File: config.mk
export PLATFORM = asap7
export DESIGN_NAME = simon_button_conditioner
export DESIGN_NICKNAME = d
export VERILOG_FILES = /design/src/rtl/simon_button_conditioner.sv
export SDC_FILE = /design/constraint.sdc
export NUM_CORES = 1
export LEC_CHECK = 0
export ABC_CLOCK_PERIOD_IN_PS = 365
export BUFFER_PORTS_ARGS = -buffer_cell BUFx2_ASAP7_75t_R
export CAP_MARGIN = 10
export CORE_ASPECT_RATIO = 0.7
export CORE_UTILIZATION = 45
export CORNER = TC
export DETAILED_ROUTE_END_ITERATION = 8
export PLACE_DENSITY = 0.61
export SETUP_SLACK_MARGIN = 30.0
export SYNTH_ARGS = -nofsm -noshare
export SYNTH_HDL_FRONTEND = slang
export SYNTH_SLANG_ARGS = --single-unit
File: constraint.sdc
# times in ps, capacitances in fF
create_clock -name clk -period 365 [get_ports clk]
set_input_delay 73 -clock clk [delete_from_list [all_inputs] [get_ports clk]]
set_output_delay 73 -clock clk [all_outputs]
set_load 10 [all_outputs]
File: src/rtl/simon_button_conditioner.sv
// Button front end for the Simon game: synchronises and debounces four raw
// buttons, then classifies stable presses into single accepts, multi-presses
// and inactivity timeouts while the game waits for player input.
module simon_button_conditioner #(
  parameter int unsigned DEBOUNCE_CYCLES = 1000,
  parameter int unsigned TIMEOUT_CYCLES  = 1000000
) (
  input  logic       clk,
  input  logic       rst,
  input  logic       en,
  input  logic [3:0] btn_raw,
  output logic [1:0] colour_val,
  output logic       colour_valid,
  output logic       multi_press,
  output logic       timeout,
  output logic       btn_held
);

  localparam int unsigned NB  = 4;
  localparam int unsigned DBW = 17;
  localparam int unsigned TW  = 24;

  localparam logic [DBW-1:0] DB_LIMIT  = DBW'(DEBOUNCE_CYCLES);
  localparam logic [TW-1:0]  TMO_LIMIT = TW'(TIMEOUT_CYCLES);
  localparam logic           TMO_EN    = (TIMEOUT_CYCLES != 0);

  typedef enum logic [1:0] {
    IDLE     = 2'd0,
    RELEASED = 2'd1,
    PRESSED  = 2'd2,
    LOCKOUT  = 2'd3
  } state_e;

  // Synchroniser and debouncer state
  logic [NB-1:0]  sync1_q, sync1_d;
  logic [NB-1:0]  sync2_q, sync2_d;
  logic [1:0]     sync_vld_q, sync_vld_d;
  logic [NB-1:0]  cand_q, cand_d;
  logic [DBW-1:0] db_cnt_q, db_cnt_d;
  logic [NB-1:0]  stable_q, stable_d;
  logic           stable_vld_q, stable_vld_d;

  // Press classifier state
  state_e         state_q, state_d;
  logic [1:0]     colour_val_q, colour_val_d;
  logic           colour_valid_q, colour_valid_d;
  logic           multi_press_q, multi_press_d;
  logic           timeout_q, timeout_d;
  logic           btn_held_q, btn_held_d;
  logic [TW-1:0]  tmo_cnt_q, tmo_cnt_d;

  logic [DBW-1:0] run_len;
  logic           stable_zero_c;
  logic           stable_one_hot_c;
  logic [1:0]     stable_code_c;
  logic [NB-1:0]  accepted_vec_c;

  // Two-flop synchroniser; sync_vld marks when sync2 carries post-reset samples
  always_comb begin
    sync1_d    = btn_raw;
    sync2_d    = sync1_q;
    sync_vld_d = {sync_vld_q[0], 1'b1};
  end

  // Debouncer: run_len counts consecutive identical synchronised samples,
  // including the one being taken this cycle; a full run updates stable.
  // stable_vld goes high on the first qualification after reset so the
  // classifier never acts on the reset value of stable.
  always_comb begin
    cand_d       = sync2_q;
    stable_d     = stable_q;
    stable_vld_d = stable_vld_q;
    run_len      = '0;
    if (sync_vld_q[1]) begin
      if (sync2_q == cand_q) begin
        run_len = (db_cnt_q < DB_LIMIT) ? db_cnt_q + DBW'(1) : DB_LIMIT;
      end else begin
        run_len = DBW'(1);
      end
      if (run_len >= DB_LIMIT) begin
        stable_d     = sync2_q;
        stable_vld_d = 1'b1;
      end
    end
    db_cnt_d = run_len;
  end

  // Decode helpers for the debounced vector
  assign stable_zero_c    = (stable_q == '0);
  assign stable_one_hot_c = !stable_zero_c && ((stable_q & (stable_q - NB'(1))) == '0);
  assign accepted_vec_c   = NB'(4'b0001 << colour_val_q);

  // One-hot to binary colour code
  always_comb begin
    stable_code_c = 2'd0;
    case (stable_q)
      4'b0010: stable_code_c = 2'd1;
      4'b0100: stable_code_c = 2'd2;
      4'b1000: stable_code_c = 2'd3;
      default: stable_code_c = 2'd0;
    endcase
  end

  // Classifier next state and event pulses
  always_comb begin
    state_d        = state_q;
    colour_val_d   = colour_val_q;
    colour_valid_d = 1'b0;
    multi_press_d  = 1'b0;
    if (!en) begin
      state_d = IDLE;
    end else begin
      case (state_q)
        IDLE: begin
          if (stable_vld_q) state_d = stable_zero_c ? RELEASED : LOCKOUT;
        end
        RELEASED: begin
          if (stable_one_hot_c) begin
            colour_valid_d = 1'b1;
            colour_val_d   = stable_code_c;
            state_d        = PRESSED;
          end else if (!stable_zero_c) begin
            multi_press_d = 1'b1;
            state_d       = LOCKOUT;
          end
        end
        PRESSED: begin
          if (stable_zero_c)                     state_d = RELEASED;
          else if (stable_q != accepted_vec_c)   state_d = LOCKOUT;
        end
        LOCKOUT: begin
          if (stable_zero_c) state_d = RELEASED;
        end
        default: state_d = IDLE;
      endcase
    end
    btn_held_d = (state_d == PRESSED);
  end

  // Inactivity timer: saturates at the limit so it fires once; an accept
  // clears it and takes priority, a multi-press defers it by one cycle
  always_comb begin
    tmo_cnt_d = tmo_cnt_q;
    timeout_d = 1'b0;
    if (state_q == IDLE || colour_valid_d) begin
      tmo_cnt_d = '0;
    end else if (TMO_EN && !multi_press_d && (tmo_cnt_q < TMO_LIMIT)) begin
      tmo_cnt_d = tmo_cnt_q + TW'(1);
      timeout_d = (tmo_cnt_q + TW'(1) == TMO_LIMIT);
    end
  end

  // State registers
  always_ff @(posedge clk or posedge rst) begin
    if (rst) begin
      sync1_q        <= '0;
      sync2_q        <= '0;
      sync_vld_q     <= '0;
      cand_q         <= '0;
      db_cnt_q       <= '0;
      stable_q       <= '0;
      stable_vld_q   <= 1'b0;
      state_q        <= IDLE;
      colour_val_q   <= '0;
      colour_valid_q <= 1'b0;
      multi_press_q  <= 1'b0;
      timeout_q      <= 1'b0;
      btn_held_q     <= 1'b0;
      tmo_cnt_q      <= '0;
    end else begin
      sync1_q        <= sync1_d;
      sync2_q        <= sync2_d;
      sync_vld_q     <= sync_vld_d;
      cand_q         <= cand_d;
      db_cnt_q       <= db_cnt_d;
      stable_q       <= stable_d;
      stable_vld_q   <= stable_vld_d;
      state_q        <= state_d;
      colour_val_q   <= colour_val_d;
      colour_valid_q <= colour_valid_d;
      multi_press_q  <= multi_press_d;
      timeout_q      <= timeout_d;
      btn_held_q     <= btn_held_d;
      tmo_cnt_q      <= tmo_cnt_d;
    end
  end

  assign colour_val   = colour_val_q;
  assign colour_valid = colour_valid_q;
  assign multi_press  = multi_press_q;
  assign timeout      = timeout_q;
  assign btn_held     = btn_held_q;

endmodule

==> After elaboration in Yosys (flattened, before gate mapping) <==
Cells that the tools add are included.
W data, S select, Z words.
{ "op_classes": {"bitwise_logic": 1, "order_cmp": 3, "shifts": 1, "reduce_logical": 11, "mul": 0, "n_eq_ne": 10, "div": 0, "addsub": 3, "muxes": 25} }
{ "op_table": {"columns": ["op", "n"], "rows": [
  ["$mux W17", 4],
  ["$mux W24", 2],
  ["$add A24 B1 Y24 const B", 1],
  ["$eq A24 B20 Y1 const B", 1],
  ["$lt A24 B20 Y1 const B", 1],
  ["$add A17 B1 Y17 const B", 1],
  ["$ge A17 B10 Y1 const B", 1],
  ["$lt A17 B10 Y1 const B", 1],
  ["$mux W2", 8],
  ["$mux W1", 9],
  ["$logic_not A4 Y1", 2],
  ["$pmux W2 S4", 1],
  ["$eq A2 B2 Y1 const B", 3],
  ["$pmux W2 S3", 1],
  ["$and A4 B4 Y4", 1],
  ["$eq A4 B2 Y1 const B", 1],
  ["$eq A4 B3 Y1 const B", 1],
  ["$eq A4 B4 Y1", 1],
  ["$eq A4 B4 Y1 const B", 1],
  ["$ne A4 B4 Y1", 1],
  ["$shl A1 B2 Y4 const A", 1],
  ["$sub A4 B1 Y4 const B", 1],
  ["$reduce_and A3 Y1", 1],
  ["$eq A2 B1 Y1 const B", 1],
  ["6 further kinds", 8]
]} }
{ "totals": {"out_inout_bits": 6, "latch_bits": 0, "ramBits": 0, "mem_bits_ro": 0, "regBits": 68, "n_memories": 0, "word_cells": 68} }

==> Longest topological paths before layout <==
{ "depth": {"ltp_word": 11, "depth_mapped": 8, "ltp_nobuf": 6} }

==> Worst setup path before layout <==
No wires, ideal clock.
{ "synth_timing": {"path_kind": "flip-flop to flip-flop", "startpoint": "register tmo_cnt_q[0]", "endpoint": "register timeout_q (netlist: timeout)", "stages_incl_launch_ff": 8, "n_path_buf": 1, "setup_slack_ps": 21.4, "t_arrival_ps": 321.2, "period_less_slack_ps": 343.6, "setup_time_ps": 22.4, "cell_sequence": "DFFASRHQNx1 OR3x2 OR5x1 BUFx6f OR3x1 OR3x1 AOI211x1 AND5x2"} }
{ "synth_between": {"elab_chain_len": 4, "word_cells_on_any_way": 6} }
{ "synth_lines": {"columns": ["element", "line_no", "text"], "rows": [
  ["start: declaration", "50", "logic [TW-1:0] tmo_cnt_q, tmo_cnt_d;"],
  ["start signal: assignment", "184", "tmo_cnt_q <= tmo_cnt_d;"],
  ["$add A24 B1 Y24 or $lt A24 B20 Y1 (tied branches)", "149, 147", null],
  ["$eq A24 B20 Y1 or $logic_and A1 B1 Y1 (tied branches)", "149, 147", null],
  ["$mux W1 (*)", "147", "end else if (TMO_EN && !multi_press_d && (tmo_cnt_q < TMO_LIMIT)) begin"],
  ["$mux W1 (*)", "145", "if (state_q == IDLE || colour_valid_d) begin"],
  ["named net timeout_d", "48", "logic timeout_q, timeout_d;"],
  ["end signal: assignment", "182", "timeout_q <= timeout_d;"],
  ["end: declaration", "48", null]
]} }
The timed path passes the listed nets; every way through them passes the cells marked *.
A chain may end at the register's enable or synchronous reset.

==> Worst setup path in the final report <==
{ "layout_timing": {"startpoint": "register tmo_cnt_q[6]", "endpoint": "register tmo_cnt_q[12]"} }
{ "layout_between": {"elab_chain_len": 3, "word_cells_on_any_way": 6} }
{ "layout_lines": {"columns": ["element", "line_no"], "rows": [
  ["$add A24 B1 Y24 or $lt A24 B20 Y1 (tied branches)", "148, 147"],
  ["$mux W24 or $logic_and A1 B1 Y1 (tied branches)", "147"],
  ["$mux W24 or $reduce_bool A2 Y1 (tied branches)", null]
]} }
Several ways; a longest one is shown, not always the timed one. The select of a mux whose other input is x is not followed.

==> metrics.cfg <==
[synthesis]
synth-compound-area-share_pct=15.6
synthCells=292
yosysMostFrequentCell=DFFASRHQNx1
synth_common_cells=DFFASRHQNx1, INVx1, NOR2x1, OR3x1, AO21x1
synth_comb_area_leader=simple AND/OR/NAND/NOR gates
netlist_area_um2=45.4
synth_area_per_cell_um2=0.156
ys_ff_latch=61
synth_cell_types=33
synthAdderAreaFrac_pct=0
synth_xor_area_share_pct=4.94
synth_top_area_share_pct=50.9
synth-simple-area-share_pct=22.8
yosys.area.top_type=DFFASRHQNx1
synth_warnings=1
synth-main-ff-cell=DFFASRHQNx1
synth-async-reset-ratio_pct=100
ys_seq_area_share_pct=50.9
synthTopCellsByArea=DFFASRHQNx1, NOR2x1, INVx1

[floorplan]
die_w_um=14.0
io_pins=13
row_count=30
fp.dieH_um=10.4
die-area_um2=146
core_area_um2=96.7
initial_core_util_pct=47.0

[clock_tree]
clk_pin_slew_ps=22
htreeDepth=3
cts_resized=0
clk_latency_ps=63
cts-root-buf=BUFx4
cts_tree=built
cts.path.max_buffers=2
cts_sinks=61
cts_buffers=9

[sta]
worst_slew_pin_slew_ps=144
finalCritPeriodShare_pct=89.8
setup_viol=0
slew_headroom_pct=55.0
slew_viol_final=0
finalSetupTns_ps=0
rsz0062_at_grt=false
skew_ps=3.77
finalHoldViolCount=0
final.min_clock_period_ps=328
hold_slack_ps=8.89
timing.fmax_mhz=3050

[route]
first_iter_violations=82
routed_wl_um=774
routedWlPerCell_um=1.72
drcViolationCount=0
ant_nets=0
viasPerCell=6.54
vias=2951
first_pass_iters=4

[global_route]
grt_usage_pct=7.00
grtUsagem4_pct=3.09
grt_use_m2_pct=20.2
grt_pass1_wl_mm=1.26
grt-busiest-layer=M2
m3_usage_pct=10.1
grt.overflow.total=0
grt_pass1_vias=2481
grt_max_degree=34

[setup_path]
required_ps=411
crit_path_start_kind=flip-flop
endpoint_kind=flip-flop
crit_chain=OR3x1 -> OR5x1 -> BUFx3 -> NOR3x1 -> AND3x1 -> XNOR2x2 -> AND2x2
cpPeakStageDelay_ps=77
critPathBufInv=1
critPathTopFamily=simple AND/OR/NAND/NOR gates
path_max_fanout=7
cp_data_arrival_time_ps=374
cpMaxStageDelayCell=DFFASRHQNx1
worstSetupPathType=reg -> reg

[placed_design]
hpwlAfterDp_um=562
portBuffers=12
gp_congestion=0.547

[pwr]
ir_drop_v=0.00145
p_per_area_nw_per_um2=5220
p_leak_nw=39.7
power_mw=0.279

[cells_and_area]
areaGrowthSynthToFinish_pct=17.6
diodes=0
final_util_pct=55.3
fillerInstances=524
nets=393
drive_above_1_share_pct=28.4

[run]
max_cap_violations=0

[min_path]
hp-class=in -> reg

[run_status]
status=completed

[report_power, final]
part | internal, mW | leakage [nW] | switching [mW]
Combinational | 0.00418 | 28.6 | 0.0113
Sequential | 0.122 | 9.27 | 0.00137
Clock | 0.0623 | 1.87 | 0.0777
[cell usage in the layout, fill, tap and decap left out, types with 6 or more instances in the layout]
cell	n
AND2x2	13
AND3x1	12
AO21x1	14
AOI211x1	6
AOI21x1	10
BUFx2	13
BUFx3	19
BUFx4	9
DFFASRHQNx1	61
INVx1	36
NAND2x1	6
NOR2x1	21
OA211x2	8
OA21x2	13
OAI21x1	7
OR3x1	15
OR4x1	10
TIEHIx1	62
XNOR2x2	7
XOR2x2	7
[metrics by stage]
stage / cell area, µm² / setup WS [ps] / std cells
final: 53.5 / 37.2 / 451
after global routing: 53.5 / 31.1 / 451
after CTS: 52.9 / 34.9 / 446
after detailed placement: 51.1 / 28.9 / 427
after global placement: 51.1 / 39.4 / 427
after floorplan: 48.1 / 24.7 / 353
[sequential cells by signal (all words and copies together) (netlist names)]
| signal | flops |
|---|---|
| multi_press | 1 |
| stable_q | 4 |
| stable_vld_q | 1 |
| timeout | 1 |
| state_q | 2 |
| cand_d | 4 |
| btn_held | 1 |
| colour_val | 2 |
| tmo_cnt_q | 24 |
| cand_q | 4 |
| colour_valid | 1 |
| db_cnt_q | 10 |
| sync1_q | 4 |
| sync_vld_q | 2 |
[worst reg2reg max path, stage by stage, from the launching register on]
cell and delay (ps):
DFFASRHQNx1 77, OR3x1 38, OR5x1 56, BUFx3 32, NOR3x1 16, AND3x1 40
XNOR2x2 32, AND2x2 19
[worst paths after layout]
kind / from / end / slack, ps / depth (start not counted)
max reg2reg: tmo_cnt_q[6] / tmo_cnt_q[12] / 37 / 7
min: btn_raw[3] / sync1_q[3] / 9 / 1
max in group asynchronous: rst / db_cnt_q[6] / 232 / 3
min reg2reg: sync1_q[2] / cand_d[2] / 45 / 1
max: tmo_cnt_q[6] / tmo_cnt_q[12] / 37 / 7
min in group asynchronous: rst / sync1_q[1] / 40 / 2
[logic make-up after synthesis]
group / count (synthesis)
simple gates: 105
xor+xnor: 14
other cells: 1
compound gates: 62
buf+inv: 49
flops: 61
[cell type report]
cell class | count | area, µm² | area share [%]
Timing Repair Buffer | 34 | 2.97 | 5.56
Tie cell | 62 | 2.71 | 5.07
Multi-Input combinational cell | 181 | 19.7 | 36.8
Sequential cell | 61 | 23.1 | 43.3
Clock buffer | 11 | 1.17 | 2.18
Inverter | 37 | 1.63 | 3.05
Tap cell | 60 | 1.75 | 3.27
Clock inverter | 5 | 0.423 | 0.791
[layer usage]
metal	part of all wire (%)	routed length, µm	vias up
M7	0	0	-
M6	0	0	0
M5	1.3	10	0
M4	10	79	14
M3	40	306	145
M2	49	377	1665
M1	-	-	1127
[what timing repair did]
action | CTS | global route
setup endpoints to repair | 1 | 4
pin swaps | 0 | 2
setup buffers | 3 | 5
hold buffers | 0 | 0
Power figures use the tool's default switching activity.
